File: src/rtl/m2_block_scheduler.sv
// Milestone 2 block scheduler: sequences the FS/CT/CS/WS units over all
// 8x8 blocks of a frame in lead-in / common-case / lead-out order, and
// hands the single SRAM port to FS (reads) or WS (writes) by phase.
module m2_block_scheduler #(
    parameter int NUM_BLOCKS = 2400
) (
    input  logic        CLOCK_50_I,
    input  logic        Resetn,
    input  logic        M2_start,
    output logic        M2_done,
    output logic        FS_start,
    output logic        CT_start,
    output logic        CS_start,
    output logic        WS_start,
    input  logic        FS_done,
    input  logic        CT_done,
    input  logic        CS_done,
    input  logic        WS_done,
    input  logic [17:0] FS_SRAM_address,
    input  logic [17:0] WS_SRAM_address,
    input  logic [15:0] WS_SRAM_write_data,
    input  logic        WS_SRAM_we_n,
    output logic [17:0] SRAM_address,
    output logic [15:0] SRAM_write_data,
    output logic        SRAM_we_n,
    output logic [11:0] block_count
);

    localparam logic [11:0] NB = 12'(NUM_BLOCKS);

    // Unit bit positions inside every 4-bit unit vector: {WS, CS, CT, FS}
    localparam int U_FS = 0;
    localparam int U_CT = 1;
    localparam int U_CS = 2;
    localparam int U_WS = 3;

    typedef enum logic [2:0] {
        S_IDLE,
        S_LI_FS,
        S_LI_CT,
        S_CC_CSFS,
        S_CC_CTWS,
        S_LO_CS,
        S_LO_WS,
        S_DONE
    } state_t;

    state_t      r_state;
    state_t      w_state_next;
    logic [3:0]  w_done_in;
    logic [3:0]  r_done_q;
    logic [3:0]  w_evt;
    logic [3:0]  w_active;
    logic [3:0]  r_flag;
    logic [3:0]  w_flag_next;
    logic [3:0]  r_start;
    logic [3:0]  w_start_next;
    logic [11:0] r_k;
    logic [11:0] w_k_next;
    logic [11:0] r_w;
    logic [11:0] w_w_next;
    logic        w_all_done;

    // Which units a state is running; also the start set on entry to it.
    function automatic logic [3:0] active_mask(input state_t s);
        logic [3:0] m;
        m = 4'b0000;
        case (s)
            S_LI_FS:   m[U_FS] = 1'b1;
            S_LI_CT:   m[U_CT] = 1'b1;
            S_CC_CSFS: begin m[U_CS] = 1'b1; m[U_FS] = 1'b1; end
            S_CC_CTWS: begin m[U_CT] = 1'b1; m[U_WS] = 1'b1; end
            S_LO_CS:   m[U_CS] = 1'b1;
            S_LO_WS:   m[U_WS] = 1'b1;
            default:   m = 4'b0000;
        endcase
        return m;
    endfunction

    assign w_done_in = {WS_done, CS_done, CT_done, FS_done};
    assign w_active  = active_mask(r_state);

    // Rising-edge events, kept only for units the current state is waiting on
    for (genvar gi = 0; gi < 4; gi++) begin : g_evt
        assign w_evt[gi] = w_done_in[gi] & ~r_done_q[gi] & w_active[gi];
    end

    // Exit as soon as the last outstanding unit's edge is seen
    assign w_all_done = (w_active != 4'b0000) &&
                        (((r_flag | w_evt) & w_active) == w_active);

    // Next-state, fetch index and written-block count
    always_comb begin
        w_state_next = r_state;
        w_k_next     = r_k;
        w_w_next     = r_w;
        case (r_state)
            S_IDLE: begin
                if (M2_start) begin
                    w_state_next = S_LI_FS;
                    w_k_next     = 12'd0;
                    w_w_next     = 12'd0;
                end
            end
            S_LI_FS: begin
                if (w_all_done) begin
                    w_state_next = S_LI_CT;
                    w_k_next     = 12'd1;
                end
            end
            S_LI_CT: begin
                if (w_all_done)
                    w_state_next = (r_k < NB) ? S_CC_CSFS : S_LO_CS;
            end
            S_CC_CSFS: begin
                if (w_all_done) begin
                    w_state_next = S_CC_CTWS;
                    w_k_next     = r_k + 12'd1;
                end
            end
            S_CC_CTWS: begin
                if (w_all_done) begin
                    w_w_next     = r_w + 12'd1;
                    w_state_next = (r_k < NB) ? S_CC_CSFS : S_LO_CS;
                end
            end
            S_LO_CS: begin
                if (w_all_done)
                    w_state_next = S_LO_WS;
            end
            S_LO_WS: begin
                if (w_all_done) begin
                    w_w_next     = r_w + 12'd1;
                    w_state_next = S_DONE;
                end
            end
            S_DONE:  w_state_next = S_IDLE;
            default: w_state_next = S_IDLE;
        endcase
    end

    // Flags accumulate within a state and clear on any state change;
    // starts fire only on entry, so they last exactly one cycle.
    assign w_flag_next  = (w_state_next != r_state) ? 4'b0000 : (r_flag | w_evt);
    assign w_start_next = (w_state_next != r_state) ? active_mask(w_state_next) : 4'b0000;

    // State register
    always_ff @(posedge CLOCK_50_I or negedge Resetn) begin
        if (!Resetn)
            r_state <= S_IDLE;
        else
            r_state <= w_state_next;
    end

    // Edge latches, completion flags, start pulses and counters
    always_ff @(posedge CLOCK_50_I or negedge Resetn) begin
        if (!Resetn) begin
            r_done_q <= 4'b0000;
            r_flag   <= 4'b0000;
            r_start  <= 4'b0000;
            r_k      <= 12'd0;
            r_w      <= 12'd0;
        end else begin
            r_done_q <= w_done_in;
            r_flag   <= w_flag_next;
            r_start  <= w_start_next;
            r_k      <= w_k_next;
            r_w      <= w_w_next;
        end
    end

    assign FS_start    = r_start[U_FS];
    assign CT_start    = r_start[U_CT];
    assign CS_start    = r_start[U_CS];
    assign WS_start    = r_start[U_WS];
    assign M2_done     = (r_state == S_DONE);
    assign block_count = r_w;

    // SRAM port ownership by phase; FS is read-only so its we_n stays high
    always_comb begin
        SRAM_address    = 18'd0;
        SRAM_write_data = 16'd0;
        SRAM_we_n       = 1'b1;
        case (r_state)
            S_LI_FS, S_CC_CSFS: begin
                SRAM_address = FS_SRAM_address;
            end
            S_CC_CTWS, S_LO_WS: begin
                SRAM_address    = WS_SRAM_address;
                SRAM_write_data = WS_SRAM_write_data;
                SRAM_we_n       = WS_SRAM_we_n;
            end
            default: begin
                SRAM_address    = 18'd0;
                SRAM_write_data = 16'd0;
                SRAM_we_n       = 1'b1;
            end
        endcase
    end

endmodule

File: config.mk
export PLATFORM = ihp-sg13g2
export DESIGN_NAME = m2_block_scheduler
export DESIGN_NICKNAME = d
export VERILOG_FILES = /design/src/rtl/m2_block_scheduler.sv
export SDC_FILE = /design/constraint.sdc
export NUM_CORES = 1
export LEC_CHECK = 0
export BUFFER_PORTS_ARGS = -buffer_cell sg13g2_buf_2
export CORE_MARGIN = 24
export CORE_UTILIZATION = 40
export DETAILED_ROUTE_END_ITERATION = 12
export PLACE_DENSITY = 0.7
export SLEW_MARGIN = 20
export SYNTH_ARGS = -nofsm -noshare
export SYNTH_HDL_FRONTEND = slang
export SYNTH_SLANG_ARGS = --single-unit
File: constraint.sdc
create_clock -name CLOCK_50_I -period 1.7 [get_ports CLOCK_50_I]
set_clock_uncertainty 0.2 [all_clocks]
set_input_delay 0.085 -clock CLOCK_50_I [delete_from_list [all_inputs] [get_ports CLOCK_50_I]]
set_output_delay 0.085 -clock CLOCK_50_I [all_outputs]
set_load 0.005 [all_outputs]
==> impl_results.html, run 1 <==
<table>
<tr><th>Metric</th><th>Value</th></tr>
<tr><th colspan="2">STA</th></tr>
<tr><td>Sum Neg Setup Slack</td><td>0 ps</td></tr>
<tr><td>Maximum clock rate</td><td>601 MHz</td></tr>
<tr><td>Number of max-fanout violations in the final report</td><td>0</td></tr>
<tr><td>Fin worst setup slack</td><td>between 30 and 40 ps</td></tr>
<tr><td>Worst-margin pin slew</td><td>roughly 350 ps</td></tr>
<tr><td>Worst slew margin relative to its limit</td><td>86.1%</td></tr>
<tr><td>Hold violation total from the final report</td><td>0</td></tr>
<tr><td>Setup repair after global routing missed its margin</td><td>true</td></tr>
<tr><td>Slew Limit Fails</td><td>0</td></tr>
<tr><td>Final period util</td><td>97.9%</td></tr>
<tr><td>Final period demand of the worst path</td><td>1660 ps</td></tr>
<tr><td>Setup-violating endpoint count in the final report</td><td>0</td></tr>
<tr><th colspan="2">Run</th></tr>
<tr><td>Max cap viols</td><td>0</td></tr>
<tr><th colspan="2">Setup path</th></tr>
<tr><td>Nature of the critical path endpoint</td><td>flip-flop</td></tr>
<tr><td>Start-to-end type of the worst setup path</td><td>primary input to flip-flop</td></tr>
<tr><td>Category of cells accounting for the largest share of critical-path delay</td><td>buffers and inverters</td></tr>
<tr><td>Crit path largest cell delay</td><td>360 ps</td></tr>
<tr><td>Largest fanout on the critical path</td><td>5</td></tr>
<tr><td>Sum of buffers and inverters on the critical path</td><td>3</td></tr>
<tr><td>Critical path data required time</td><td>1610 ps</td></tr>
<tr><td>Max stage delay cell, worst path</td><td>dlygate4sd3_1</td></tr>
<tr><td>Startpoint Class</td><td>primary input</td></tr>
<tr><td>Critical path, cell by cell</td><td>dlygate4sd3_1 -&gt; buf_2 -&gt; nor2b_2 -&gt; nor4_2 -&gt; a221oi_1 -&gt; buf_2 -&gt; mux2_1 -&gt; and4_2 -&gt; o21ai_1 -&gt; mux2_1</td></tr>
<tr><td>Arrival time at the worst endpoint</td><td>1570 ps</td></tr>
<tr><th colspan="2">Detailed routing</th></tr>
<tr><td>Post-detailed-route DRC marker count</td><td>0</td></tr>
<tr><td>First-pass iteration count of the detailed router</td><td>4</td></tr>
<tr><td>DR WL/cell</td><td>26.2 um</td></tr>
<tr><td>Routed wl Metal3</td><td>approximately 4000 um</td></tr>
<tr><td>1st-iter DRT viols</td><td>172</td></tr>
<tr><td>Wire length the detailed router placed on Metal2</td><td>7600 um</td></tr>
<tr><td>Total number of vias</td><td>between 2000 and 3000</td></tr>
<tr><td>DRT Wirelength</td><td>12100 um</td></tr>
<tr><td>Detailed-routed wire length on Metal4</td><td>513 um</td></tr>
<tr><td>Residual antenna-violating net count after detailed routing</td><td>0</td></tr>
<tr><td>Via count normalized by instance count</td><td>5.81</td></tr>
<tr><td>Highest signal layer in the routed design</td><td>Metal5</td></tr>
<tr><th colspan="2">Final layout</th></tr>
<tr><td>Final standard cell utilization of the core</td><td>a little under three fifths</td></tr>
<tr><td>Multi-input gate area</td><td>0.00219 mm^2</td></tr>
<tr><td>Fraction of final layout cells sized beyond drive strength 1</td><td>32.3%</td></tr>
<tr><td>Antenna Cells</td><td>0</td></tr>
<tr><td>Sequential standard cell area</td><td>~0.0019 mm^2</td></tr>
<tr><td>Filler Cell Count</td><td>647</td></tr>
<tr><td>Fin nets</td><td>roughly 520</td></tr>
<tr><td>Area growth from synthesis to layout</td><td>33.9%</td></tr>
<tr><th colspan="2">CTS</th></tr>
<tr><td>Number of H-tree levels</td><td>3</td></tr>
<tr><td>Clock slew seen by the registers of the worst setup and hold paths</td><td>40 ps</td></tr>
<tr><td>Clock buffer depth</td><td>2</td></tr>
<tr><td>Root Buffer Master</td><td>buf_4</td></tr>
<tr><td>Clock latency at the later pin of the worst-skew pair</td><td>230 ps</td></tr>
<tr><td>CTS tree</td><td>built</td></tr>
<tr><td>Number of CTS-inserted buffers</td><td>9</td></tr>
<tr><td>Sink Count</td><td>39</td></tr>
<tr><th colspan="2">Synthesis</th></tr>
<tr><td>Area share of the largest cell type after synthesis</td><td>between 40% and 50%</td></tr>
<tr><td>Number of instances in the synthesized netlist</td><td>300</td></tr>
<tr><td>Count of unique library cells instantiated by Yosys</td><td>32</td></tr>
<tr><td>Synthesis warning total</td><td>1</td></tr>
<tr><td>Post-Syn Nets</td><td>360</td></tr>
<tr><td>Cell type with the largest total area after synthesis</td><td>dfrbpq_1</td></tr>
<tr><td>Synth Area per Inst</td><td>about 15 um^2</td></tr>
<tr><td>Part of the Yosys area used for sequential elements</td><td>between 40% and 50%</td></tr>
<tr><td>Cell area after synthesis</td><td>0.00443 mm^2</td></tr>
<tr><td>Post-synth top flop</td><td>dfrbpq_1</td></tr>
<tr><td>Number of register bits inferred by synthesis</td><td>39</td></tr>
<tr><td>Cell types occupying the most area after synthesis</td><td>dfrbpq_1, a22oi_1, o21ai_1, and2_1, mux2_1</td></tr>
<tr><td>Most common cell in the synthesized netlist</td><td>dfrbpq_1</td></tr>
<tr><td>Most frequent cells after synthesis</td><td>dfrbpq_1, inv_1, o21ai_1</td></tr>
<tr><th colspan="2">Global route</th></tr>
<tr><td>Pin count of the biggest net entering global routing</td><td>9</td></tr>
<tr><td>Global-route wire length before repair</td><td>about 18000 um</td></tr>
<tr><td>Initial antenna violation count</td><td>0</td></tr>
<tr><td>Aggregate global-route resource usage</td><td>6.95%</td></tr>
<tr><td>Grt ovf</td><td>0</td></tr>
<tr><td>Number of global-route vias before repair</td><td>2623</td></tr>
<tr><th colspan="2">Place</th></tr>
<tr><td>Worst slack after detailed placement</td><td>-1.94 ps</td></tr>
<tr><td>Weighted congestion reported at the end of routability-driven placement</td><td>~0.49</td></tr>
<tr><td>Half-perimeter wire length of the detailed placement result</td><td>10100 um</td></tr>
<tr><td>Count of input and output buffers</td><td>111</td></tr>
<tr><th colspan="2">Die</th></tr>
<tr><td>Boundary pin count</td><td>112</td></tr>
<tr><td>Vert. Die Dim</td><td>153 um</td></tr>
<tr><td>Die outline width</td><td>153 um</td></tr>
<tr><td>Standard-cell row count</td><td>27</td></tr>
<tr><td>Std-Cell Core Area</td><td>around 0.011 mm^2</td></tr>
<tr><td>Tap cells</td><td>0</td></tr>
<tr><td>Area of the die</td><td>0.0235 mm^2</td></tr>
<tr><td>Initial cell density of the core</td><td>41.3%</td></tr>
<tr><th colspan="2">Min path</th></tr>
<tr><td>Worst hold-check path type</td><td>flip-flop to flip-flop</td></tr>
<tr><th colspan="2">Power and ir drop</th></tr>
<tr><td>Leak</td><td>327 nW</td></tr>
<tr><td>Post-route total power</td><td>0.00362 W</td></tr>
<tr><td>Total power divided by cell area</td><td>610 mW/mm^2</td></tr>
<tr><td>Worst vdd ir</td><td>5.51 mV</td></tr>
<tr><th colspan="2">Outcome</th></tr>
<tr><td>Status</td><td>finished clean</td></tr>
</table>
## cell families (layout without fill, tap and decap cells)
family,Yosys count,in the layout,synth area share [%]
xor gates and xnor gates,8,8,2.62
DFF,39,39,43.1
buffers and inverters,47,209,8.27
muxes,11,11,4.51
and+or+nand+nor,117,117,23.8
AOI/OAI and AO/OA,78,78,17.7
## layout make-up
type | instances | area share [%]
clock buffers | 9 | 2.20
clock inverters | 1 | 0.0917
inverters | 30 | 2.81
multi-input cells | 214 | 36.9
flip-flops and latches | 39 | 32.3
repair buffers | 169 | 25.7
## report_power, final
part	switching (W)	internal (W)
combinational	0.000944	0.000755
sequential	0.0000788	0.00144
clock	0.000208	0.000196
## metal layers
layer	up-vias	GRT usage, %
Metal1	1385	-
Metal2	1218	21.0
Metal3	78	8.31
Metal4	2	0.0384
Metal5	-	0
## flip-flops by register name (all words and copies together), names as in the netlist
| signal | cells |
|---|---|
| block_count | 12 |
| r_done_q | 4 |
| r_k | 12 |
| r_flag | 4 |
| r_start | 4 |
| r_state | 3 |
## worst register-to-register path, stage by stage, from the launching register on
cell      delay, ps
dfrbpq_2        210
nor2b_2         110
o21ai_1          90
a221oi_1        180
buf_2           130
mux2_1          180
and4_2          130
o21ai_1         110
mux2_1          180
## what timing repair did
action,in CTS,in global routing
pin swaps,1,9
endpoints found under the hold margin,12,0
setup buffers,1,5
setup endpoints to repair,16,36
gates resized for setup,4,15
hold buffers,7,0
cloned,0,0
## layout by cell type (no fill, tap or decap), types with 2 or more instances in the layout
cell type / Yosys / final
dfrbpq_2: 0 / 3
inv_2: 1 / 2
dfrbpq_1: 39 / 36
inv_1: 29 / 29
buf_2: 0 / 121
mux2_1: 11 / 11
nand2b_1: 4 / 4
a22oi_1: 24 / 24
nor3_2: 0 / 2
a21o_1: 3 / 3
and4_2: 1 / 2
nor2b_2: 1 / 3
and2_1: 22 / 22
nor2b_1: 13 / 11
buf_4: 1 / 11
nand3_1: 9 / 9
and3_1: 2 / 2
nand2_1: 20 / 19
nor2_1: 26 / 26
xnor2_1: 7 / 7
nor3_1: 9 / 7
a221oi_1: 4 / 4
dlygate4sd3_1: 0 / 7
o21ai_1: 27 / 27
buf_1: 13 / 39
a21oi_1: 20 / 20
nor4_2: 3 / 4
## per-stage QoR
step | std cells | area [um^2] | hold WS, ps
2_1_floorplan | 300 | 4430 | -82.8
3_3_place_gp | 439 | 5570 | -17.2
3_5_place_dp | 439 | 5570 | -16.7
4_1_cts | 457 | 5840 | 91.6
5_1_grt | 462 | 5930 | 102
6_report | 462 | 5930 | 84.6
## worst paths after layout
check                                startpoint         endpoint  slack [ps]  depth (start not counted)
worst min-delay path            block_count[11]  block_count[11]          80                          1
min in group asynchronous                Resetn           r_k[2]         240                          2
worst min register to register  block_count[11]  block_count[11]          80                          1
worst max register to register       r_state[0]           r_k[3]          70                          8
worst max-delay path                    CT_done           r_k[3]          40                         10
max in group asynchronous                Resetn  block_count[11]         650                          4
(Power assumes the default switching activity.)
==> run 2: changes to the inputs <==
--- a/config.mk
+++ b/config.mk
@@ -6,10 +6,12 @@
 export NUM_CORES = 1
 export LEC_CHECK = 0
 export BUFFER_PORTS_ARGS = -buffer_cell sg13g2_buf_2
+export CELL_PAD_IN_SITES_DETAIL_PLACEMENT = 2
+export CELL_PAD_IN_SITES_GLOBAL_PLACEMENT = 2
 export CORE_MARGIN = 24
-export CORE_UTILIZATION = 40
+export CORE_UTILIZATION = 27
 export DETAILED_ROUTE_END_ITERATION = 12
-export PLACE_DENSITY = 0.7
+export PLACE_DENSITY_LB_ADDON = 0.1
 export SLEW_MARGIN = 20
 export SYNTH_ARGS = -nofsm -noshare
 export SYNTH_HDL_FRONTEND = slang
==> run 2 against run 1 <==
Against the previous run:
- sequential share of layout area down 1.2 points
- first-iteration DRC count shrank 39%
- sequential power about the same
- setup slack got worse by 16 ps
- highest routed layer is now Metal4
==> impl_results.html, run 2 (synthesis results as in run 1) <==
<table>
<tr><th>Metric</th><th>Value</th></tr>
<tr><th colspan="2">Power and ir drop</th></tr>
<tr><td>Post-route total power</td><td>0.00383 W (+5.8%)</td></tr>
<tr><td>Leak</td><td>625 nW (+91%)</td></tr>
<tr><td>Worst vdd ir</td><td>13.0 mV (+140%)</td></tr>
<tr><td>Total power divided by cell area</td><td>621 mW/mm^2 (+1.8%)</td></tr>
<tr><th colspan="2">Die</th></tr>
<tr><td>Area of the die</td><td>0.0310 mm^2 (+32%)</td></tr>
<tr><td>Die outline width</td><td>176 um (+15%)</td></tr>
<tr><td>Std-Cell Core Area</td><td>0.0159 mm^2 (+48%)</td></tr>
<tr><td>Tap cells</td><td>0 (unchanged)</td></tr>
<tr><td>Initial cell density of the core</td><td>27.8% (-13 points)</td></tr>
<tr><td>Standard-cell row count</td><td>33 (+22%)</td></tr>
<tr><td>Vert. Die Dim</td><td>176 um (+15%)</td></tr>
<tr><td>Boundary pin count</td><td>112 (unchanged)</td></tr>
<tr><th colspan="2">Run</th></tr>
<tr><td>Max cap viols</td><td>0 (unchanged)</td></tr>
<tr><th colspan="2">Setup path</th></tr>
<tr><td>Largest fanout on the critical path</td><td>5 (unchanged)</td></tr>
<tr><td>Arrival time at the worst endpoint</td><td>1600 ps (+30 ps)</td></tr>
<tr><td>Start-to-end type of the worst setup path</td><td>primary input to flip-flop</td></tr>
<tr><td>Origin of the critical flop-to-flop path</td><td>r_state[2]</td></tr>
<tr><td>Critical path data required time</td><td>1620 ps (about the same)</td></tr>
<tr><td>Critical R2R Capture</td><td>r_k[3]</td></tr>
<tr><td>Nature of the critical path endpoint</td><td>flip-flop</td></tr>
<tr><td>Startpoint Class</td><td>primary input</td></tr>
<tr><td>Cell depth of the worst flop-to-flop path</td><td>8 (unchanged)</td></tr>
<tr><td>FF-to-FF setup slack</td><td>30 ps (-40 ps)</td></tr>
<tr><th colspan="2">Global route</th></tr>
<tr><td>Initial antenna violation count</td><td>0 (unchanged)</td></tr>
<tr><td>Grt ovf</td><td>0 (unchanged)</td></tr>
<tr><td>Number of global-route vias before repair</td><td>2936 (+12%)</td></tr>
<tr><td>Pin count of the biggest net entering global routing</td><td>9 (unchanged)</td></tr>
<tr><td>Aggregate global-route resource usage</td><td>6.29% (-0.66 points)</td></tr>
<tr><td>Global-route wire length before repair</td><td>21600 um (+19%)</td></tr>
<tr><th colspan="2">CTS</th></tr>
<tr><td>Sink Count</td><td>39 (unchanged)</td></tr>
<tr><td>Number of CTS-inserted buffers</td><td>9 (unchanged)</td></tr>
<tr><td>Root Buffer Master</td><td>buf_4</td></tr>
<tr><td>Number of H-tree levels</td><td>3 (unchanged)</td></tr>
<tr><td>CTS tree</td><td>built</td></tr>
<tr><td>Clock slew seen by the registers of the worst setup and hold paths</td><td>50 ps (about the same)</td></tr>
<tr><td>Clock buffer depth</td><td>2 (unchanged)</td></tr>
<tr><td>Clock latency at the later pin of the worst-skew pair</td><td>230 ps (about the same)</td></tr>
<tr><th colspan="2">Final layout</th></tr>
<tr><td>Non-filler instance count after layout</td><td>483 (+4.5%)</td></tr>
<tr><td>Fraction of final layout cells sized beyond drive strength 1</td><td>32.1% (-0.16 points)</td></tr>
<tr><td>Area growth from synthesis to layout</td><td>39.1%</td></tr>
<tr><td>Commonest non-fill, non-tap cells in the layout</td><td>buf_2, buf_1, dfrbpq_1, inv_1, o21ai_1</td></tr>
<tr><td>Final standard cell utilization of the core</td><td>38.7% (-17 points)</td></tr>
<tr><td>Sequential standard cell area</td><td>0.00192 mm^2 (unchanged)</td></tr>
<tr><td>Commonest non-fill, non-tap cell in the layout</td><td>buf_2</td></tr>
<tr><td>Antenna Cells</td><td>0 (unchanged)</td></tr>
<tr><td>Fin nets</td><td>544 (+4.0%)</td></tr>
<tr><td>Multi-input gate area</td><td>0.00220 mm^2 (+0.58%)</td></tr>
<tr><td>Filler Cell Count</td><td>1150 (+78%)</td></tr>
<tr><th colspan="2">STA</th></tr>
<tr><td>Number of max-fanout violations in the final report</td><td>0 (unchanged)</td></tr>
<tr><td>Worst-margin pin slew</td><td>254 ps (-95.7 ps)</td></tr>
<tr><td>Hold violation total from the final report</td><td>0 (unchanged)</td></tr>
<tr><td>Slew Limit Fails</td><td>0 (unchanged)</td></tr>
<tr><td>Hold_ws</td><td>86.1 ps (+1.48 ps)</td></tr>
<tr><td>Final period demand of the worst path</td><td>1680 ps (+16.0 ps)</td></tr>
<tr><td>Maximum clock rate</td><td>595 MHz (-0.95%)</td></tr>
<tr><td>Worst slew margin relative to its limit</td><td>89.9% (+3.8 points)</td></tr>
<tr><td>Setup repair after global routing missed its margin</td><td>true</td></tr>
<tr><td>Final period util</td><td>98.8% (+0.94 points)</td></tr>
<tr><td>Setup-violating endpoint count in the final report</td><td>0 (unchanged)</td></tr>
<tr><th colspan="2">Place</th></tr>
<tr><td># placed instances</td><td>456 (+3.9%)</td></tr>
<tr><td>Count of input and output buffers</td><td>111 (unchanged)</td></tr>
<tr><td>Half-perimeter wire length of the detailed placement result</td><td>11900 um (+18%)</td></tr>
<tr><td>Weighted congestion reported at the end of routability-driven placement</td><td>0.576 (+17%)</td></tr>
<tr><th colspan="2">Min path</th></tr>
<tr><td>Origin of the worst min-delay path</td><td>block_count[11]</td></tr>
<tr><td>Worst hold path cell count</td><td>1 (unchanged)</td></tr>
<tr><td>Worst hold-check path type</td><td>flip-flop to flip-flop</td></tr>
<tr><td>Worst Hold Endpoint</td><td>block_count[11]</td></tr>
<tr><th colspan="2">Detailed routing</th></tr>
<tr><td>Post-detailed-route DRC marker count</td><td>0 (unchanged)</td></tr>
<tr><td>DR WL/cell</td><td>29.6 um (+13%)</td></tr>
<tr><td>Wire length the detailed router placed on Metal2</td><td>7960 um (+4.6%)</td></tr>
<tr><td>Routed wl Metal3</td><td>6060 um (+52%)</td></tr>
<tr><td>Highest signal layer in the routed design</td><td>Metal4</td></tr>
<tr><td>First-pass iteration count of the detailed router</td><td>4 (unchanged)</td></tr>
<tr><td>Total number of vias</td><td>2675 (-0.30%)</td></tr>
<tr><td>Detailed-routed wire length on Metal4</td><td>306 um (-40%)</td></tr>
<tr><td>Via count normalized by instance count</td><td>5.54 (-4.6%)</td></tr>
<tr><td>Residual antenna-violating net count after detailed routing</td><td>0 (unchanged)</td></tr>
<tr><td>DRT Wirelength</td><td>14300 um (+18%)</td></tr>
<tr><td>1st-iter DRT viols</td><td>105 (-39%)</td></tr>
<tr><th colspan="2">Outcome</th></tr>
<tr><td>Status</td><td>finished clean</td></tr>
</table>
-- run 2: worst max path at each step --
stage,startpoint,slack [ps],cells after the start,to
6_report,CT_done,20,10,r_k[3]
5_1_grt,r_state[0],-100,10,r_k[10]
4_1_cts,r_state[1],10,8,r_k[3]
3_5_place_dp,r_state[2],-90,8,r_k[3]
3_3_place_gp,r_state[2],9,7,block_count[11]
2_1_floorplan,r_state[1],60,9,r_k[3]
-- run 2: layout make-up --
type	count	area share (%)
repair buffers	190	28.3
clock inverters	1	0.0883
multi-input cells	214	35.8
flip-flops and latches	39	31.1
clock buffers	9	2.12
inverters	30	2.68
-- run 2: power by group --
part / switching (W) / internal, W
clock network: 0.000214 / 0.000196
registers: 0.0000644 / 0.00144
logic: 0.00104 / 0.000877
total: 0.00132 / 0.00251
-- run 2: per-stage QoR --
step                      worst slack (ps)  instance area (um^2)  setup TNS, ps
after floorplan                       58.7                  4430              0
after global placement                9.14                  5700              0
after detailed placement             -89.8                  5700           -332
after CTS                             11.8                  6030              0
after global routing                 -95.6                  6170           -461
final                                 20.2                  6170              0
-- run 2: metal layers --
metal / vias up / track usage (%)
Metal5: - / 0
Metal3: 30 / 9.68
Metal4: 0 / 0
Metal1: 1434 / -
Metal2: 1211 / 16.2
-- run 2: worst max-delay path, cell delays in order --
cell	delay (ps)
dlygate4sd3_1	350
buf_2	70
nor2b_1	140
nor4_2	60
a221oi_1	140
buf_1	140
mux2_1	180
and4_2	140
o21ai_1	110
mux2_1	180
-- run 2: timing repair --
item	in CTS	in global routing
resized for setup	8	20
setup buffers	1	7
setup endpoints to repair	33	34
hold buffers	9	0
pin swaps	2	12
endpoints found under the hold margin	10	0
==> run 3: changes to the inputs <==
--- a/config.mk
+++ b/config.mk
@@ -6,10 +6,10 @@
 export NUM_CORES = 1
 export LEC_CHECK = 0
 export BUFFER_PORTS_ARGS = -buffer_cell sg13g2_buf_2
-export CELL_PAD_IN_SITES_DETAIL_PLACEMENT = 2
-export CELL_PAD_IN_SITES_GLOBAL_PLACEMENT = 2
+export CELL_PAD_IN_SITES_DETAIL_PLACEMENT = 1
+export CELL_PAD_IN_SITES_GLOBAL_PLACEMENT = 1
 export CORE_MARGIN = 24
-export CORE_UTILIZATION = 27
+export CORE_UTILIZATION = 34
 export DETAILED_ROUTE_END_ITERATION = 12
 export PLACE_DENSITY_LB_ADDON = 0.1
 export SLEW_MARGIN = 20
==> run 3 against run 2 <==
Against the previous run:
- non-clock buffer count down 15
- sequential power is essentially flat
- highest routed layer unchanged
- critical path type unchanged
- final area is 3.1% lower
- largest cell class unchanged
- via count fell by 2.0%
- core utilization increased by 9.2 points
==> impl_results.html, run 3 (synthesis results as in run 1) <==
<table>
<tr><th>Metric</th><th>Value</th></tr>
<tr><th colspan="2">Outcome</th></tr>
<tr><td>Status</td><td>finished clean</td></tr>
<tr><th colspan="2">Die</th></tr>
<tr><td>Tap cells</td><td>0 (unchanged)</td></tr>
<tr><td>Area of the die</td><td>0.0263 mm^2 (-15%)</td></tr>
<tr><td>Vert. Die Dim</td><td>162 um (-7.9%)</td></tr>
<tr><td>Initial cell density of the core</td><td>35.5% (+7.7 points)</td></tr>
<tr><td>Die outline width</td><td>162 um (-7.9%)</td></tr>
<tr><td>Boundary pin count</td><td>112 (unchanged)</td></tr>
<tr><td>Std-Cell Core Area</td><td>0.0125 mm^2 (-22%)</td></tr>
<tr><td>Standard-cell row count</td><td>29 (-12%)</td></tr>
<tr><th colspan="2">Setup path</th></tr>
<tr><td>Origin of the critical flop-to-flop path</td><td>r_state[0]</td></tr>
<tr><td>Critical path data required time</td><td>1620 ps (about the same)</td></tr>
<tr><td>Start-to-end type of the worst setup path</td><td>primary input to flip-flop</td></tr>
<tr><td>Arrival time at the worst endpoint</td><td>1560 ps (-40 ps)</td></tr>
<tr><td>Nature of the critical path endpoint</td><td>flip-flop</td></tr>
<tr><td>Critical R2R Capture</td><td>r_k[3]</td></tr>
<tr><td>FF-to-FF setup slack</td><td>70 ps (+40 ps)</td></tr>
<tr><td>Startpoint Class</td><td>primary input</td></tr>
<tr><td>Largest fanout on the critical path</td><td>6 (+1)</td></tr>
<tr><td>Cell depth of the worst flop-to-flop path</td><td>8 (unchanged)</td></tr>
<tr><th colspan="2">Min path</th></tr>
<tr><td>Worst hold path cell count</td><td>1 (unchanged)</td></tr>
<tr><td>Origin of the worst min-delay path</td><td>block_count[11]</td></tr>
<tr><td>Worst hold-check path type</td><td>flip-flop to flip-flop</td></tr>
<tr><td>Worst Hold Endpoint</td><td>block_count[11]</td></tr>
<tr><th colspan="2">Final layout</th></tr>
<tr><td>Fraction of final layout cells sized beyond drive strength 1</td><td>32.3% (+0.17 points)</td></tr>
<tr><td>Filler Cell Count</td><td>931 (-19%)</td></tr>
<tr><td>Commonest non-fill, non-tap cell in the layout</td><td>buf_2</td></tr>
<tr><td>Commonest non-fill, non-tap cells in the layout</td><td>buf_2, dfrbpq_1, buf_1, inv_1, o21ai_1</td></tr>
<tr><td>Area growth from synthesis to layout</td><td>34.9%</td></tr>
<tr><td>Non-filler instance count after layout</td><td>468 (-3.1%)</td></tr>
<tr><td>Antenna Cells</td><td>0 (unchanged)</td></tr>
<tr><td>Final cell area excluding filler cells</td><td>0.00598 mm^2 (-3.1%)</td></tr>
<tr><td>Fin nets</td><td>529 (-2.8%)</td></tr>
<tr><th colspan="2">Global route</th></tr>
<tr><td>Pin count of the biggest net entering global routing</td><td>9 (unchanged)</td></tr>
<tr><td>Initial antenna violation count</td><td>0 (unchanged)</td></tr>
<tr><td>Global-route wire length before repair</td><td>19100 um (-11%)</td></tr>
<tr><td>Grt ovf</td><td>0 (unchanged)</td></tr>
<tr><td>Number of global-route vias before repair</td><td>2742 (-6.6%)</td></tr>
<tr><td>Aggregate global-route resource usage</td><td>6.59% (+0.30 points)</td></tr>
<tr><th colspan="2">Place</th></tr>
<tr><td>Worst slack after detailed placement</td><td>31.3 ps (+121 ps)</td></tr>
<tr><td>Half-perimeter wire length of the detailed placement result</td><td>10500 um (-12%)</td></tr>
<tr><td>Weighted congestion reported at the end of routability-driven placement</td><td>0.579 (+0.59%)</td></tr>
<tr><td>Count of input and output buffers</td><td>111 (unchanged)</td></tr>
<tr><td># placed instances</td><td>446 (-2.2%)</td></tr>
<tr><td>Placed instance area</td><td>0.00564 mm^2 (-1.1%)</td></tr>
<tr><th colspan="2">CTS</th></tr>
<tr><td>Number of H-tree levels</td><td>3 (unchanged)</td></tr>
<tr><td>Clock buffer depth</td><td>2 (unchanged)</td></tr>
<tr><td>CTS tree</td><td>built</td></tr>
<tr><td>Clock slew seen by the registers of the worst setup and hold paths</td><td>40 ps (about the same)</td></tr>
<tr><td>Sink Count</td><td>39 (unchanged)</td></tr>
<tr><td>Clock latency at the later pin of the worst-skew pair</td><td>230 ps (about the same)</td></tr>
<tr><td>Number of CTS-inserted buffers</td><td>9 (unchanged)</td></tr>
<tr><td>Root Buffer Master</td><td>buf_4</td></tr>
<tr><th colspan="2">STA</th></tr>
<tr><td>Final period demand of the worst path</td><td>1640 ps (-39.7 ps)</td></tr>
<tr><td>Number of max-fanout violations in the final report</td><td>0 (unchanged)</td></tr>
<tr><td>Fin worst setup slack</td><td>59.9 ps (+39.7 ps)</td></tr>
<tr><td>Hold violation total from the final report</td><td>0 (unchanged)</td></tr>
<tr><td>Final period util</td><td>96.5% (-2.3 points)</td></tr>
<tr><td>Setup repair after global routing missed its margin</td><td>true</td></tr>
<tr><td>Slew Limit Fails</td><td>0 (unchanged)</td></tr>
<tr><td>Worst-margin pin slew</td><td>357 ps (+103 ps)</td></tr>
<tr><td>Setup-violating endpoint count in the final report</td><td>0 (unchanged)</td></tr>
<tr><td>Maximum clock rate</td><td>610 MHz (+2.4%)</td></tr>
<tr><td>Worst slew margin relative to its limit</td><td>85.8% (-4.1 points)</td></tr>
<tr><th colspan="2">Detailed routing</th></tr>
<tr><td>Residual antenna-violating net count after detailed routing</td><td>0 (unchanged)</td></tr>
<tr><td>DR WL/cell</td><td>26.9 um (-9.3%)</td></tr>
<tr><td>Via count normalized by instance count</td><td>5.60 (+1.1%)</td></tr>
<tr><td>Total number of vias</td><td>2621 (-2.0%)</td></tr>
<tr><td>Post-detailed-route DRC marker count</td><td>0 (unchanged)</td></tr>
<tr><td>1st-iter DRT viols</td><td>118 (+12%)</td></tr>
<tr><td>DRT Wirelength</td><td>12600 um (-12%)</td></tr>
<tr><td>First-pass iteration count of the detailed router</td><td>4 (unchanged)</td></tr>
<tr><th colspan="2">Run</th></tr>
<tr><td>Max cap viols</td><td>0 (unchanged)</td></tr>
<tr><th colspan="2">Power and ir drop</th></tr>
<tr><td>Total power divided by cell area</td><td>606 mW/mm^2 (-2.5%)</td></tr>
<tr><td>Leak</td><td>389 nW (-38%)</td></tr>
<tr><td>Worst vdd ir</td><td>5.53 mV (-57%)</td></tr>
</table>
## run 3: changes by cell type in the layout (fill, tap and decap cells not counted)
cell | previous run | this run
nor4_1 | 1 | 2
dfrbpq_1 | 36 | 38
nor3_2 | 3 | 1
a21oi_2 | 1 | 0
nor3_1 | 6 | 8
buf_8 | 2 | 0
a21oi_1 | 19 | 20
dfrbpq_2 | 3 | 1
buf_4 | 13 | 11
dlygate4sd3_1 | 9 | 8
buf_2 | 122 | 128
nor4_2 | 4 | 3
buf_1 | 53 | 37
## run 3: worst max path at each step
stage                           end  startpoint
detailed placement  block_count[11]  r_state[2]
finish                       r_k[3]     WS_done
global route                r_k[11]  r_state[0]
floorplan                    r_k[3]  r_state[1]
CTS                 block_count[11]  r_state[2]
global placement             r_k[8]  r_state[1]
## run 3: final cells by class
cell class	count	area [um^2]	area share, %
multi-input combinational	214	2170	36.4
timing repair buffer	175	1590	26.6
sequential	39	1910	32.0
clock inverter	1	5.44	0.0911
clock buffer	9	131	2.19
inverter	30	165	2.76
## run 3: power breakdown
group          switching (W)  internal [W]  total, W
Clock               0.000203      0.000195  0.000399
Combinational       0.000943      0.000769   0.00171
Sequential         0.0000743       0.00144   0.00151
Total                0.00122       0.00240   0.00362
## run 3: metal layers
metal	routed length [um]	global-route usage (%)	vias up
Metal5	0	0	-
Metal4	159	0	0
Metal3	5230	9.82	25
Metal2	7190	17.4	1198
Metal1	-	-	1398
## run 3: what timing repair did
item / 4_1_cts / 5_1_grt
hold endpoints to repair: 16 / 0
hold buffers: 8 / 0
cloned: 0 / 0
pin swaps: 0 / 2
gates resized for setup: 3 / 13
endpoints found under the setup margin: 15 / 29
setup buffers: 0 / 4
## run 3: worst max-delay path: stages
cell and delay, ps:
dlygate4sd3_1 350, buf_2 80, nor2b_2 120, nor2_1 50, a221oi_1 150, buf_4 150, mux2_1 170, and4_2 120
o21ai_1 100, mux2_1 170
## run 3: through the flow
| stage | utilization [%] | total power (W) | hold WS, ps | setup TNS (ps) |
|---|---|---|---|---|
| after global routing | 47.9 | 0.00390 | 106 | -17.9 |
| final | 47.9 | 0.00362 | 92.9 | 0 |
| after floorplan | - | 0.00254 | -82.8 | 0 |
| after CTS | 47.4 | 0.00360 | 91.8 | 0 |
| after detailed placement | 45.2 | 0.00317 | -14.2 | 0 |
| after global placement | 45.2 | 0.00315 | -16.1 | 0 |
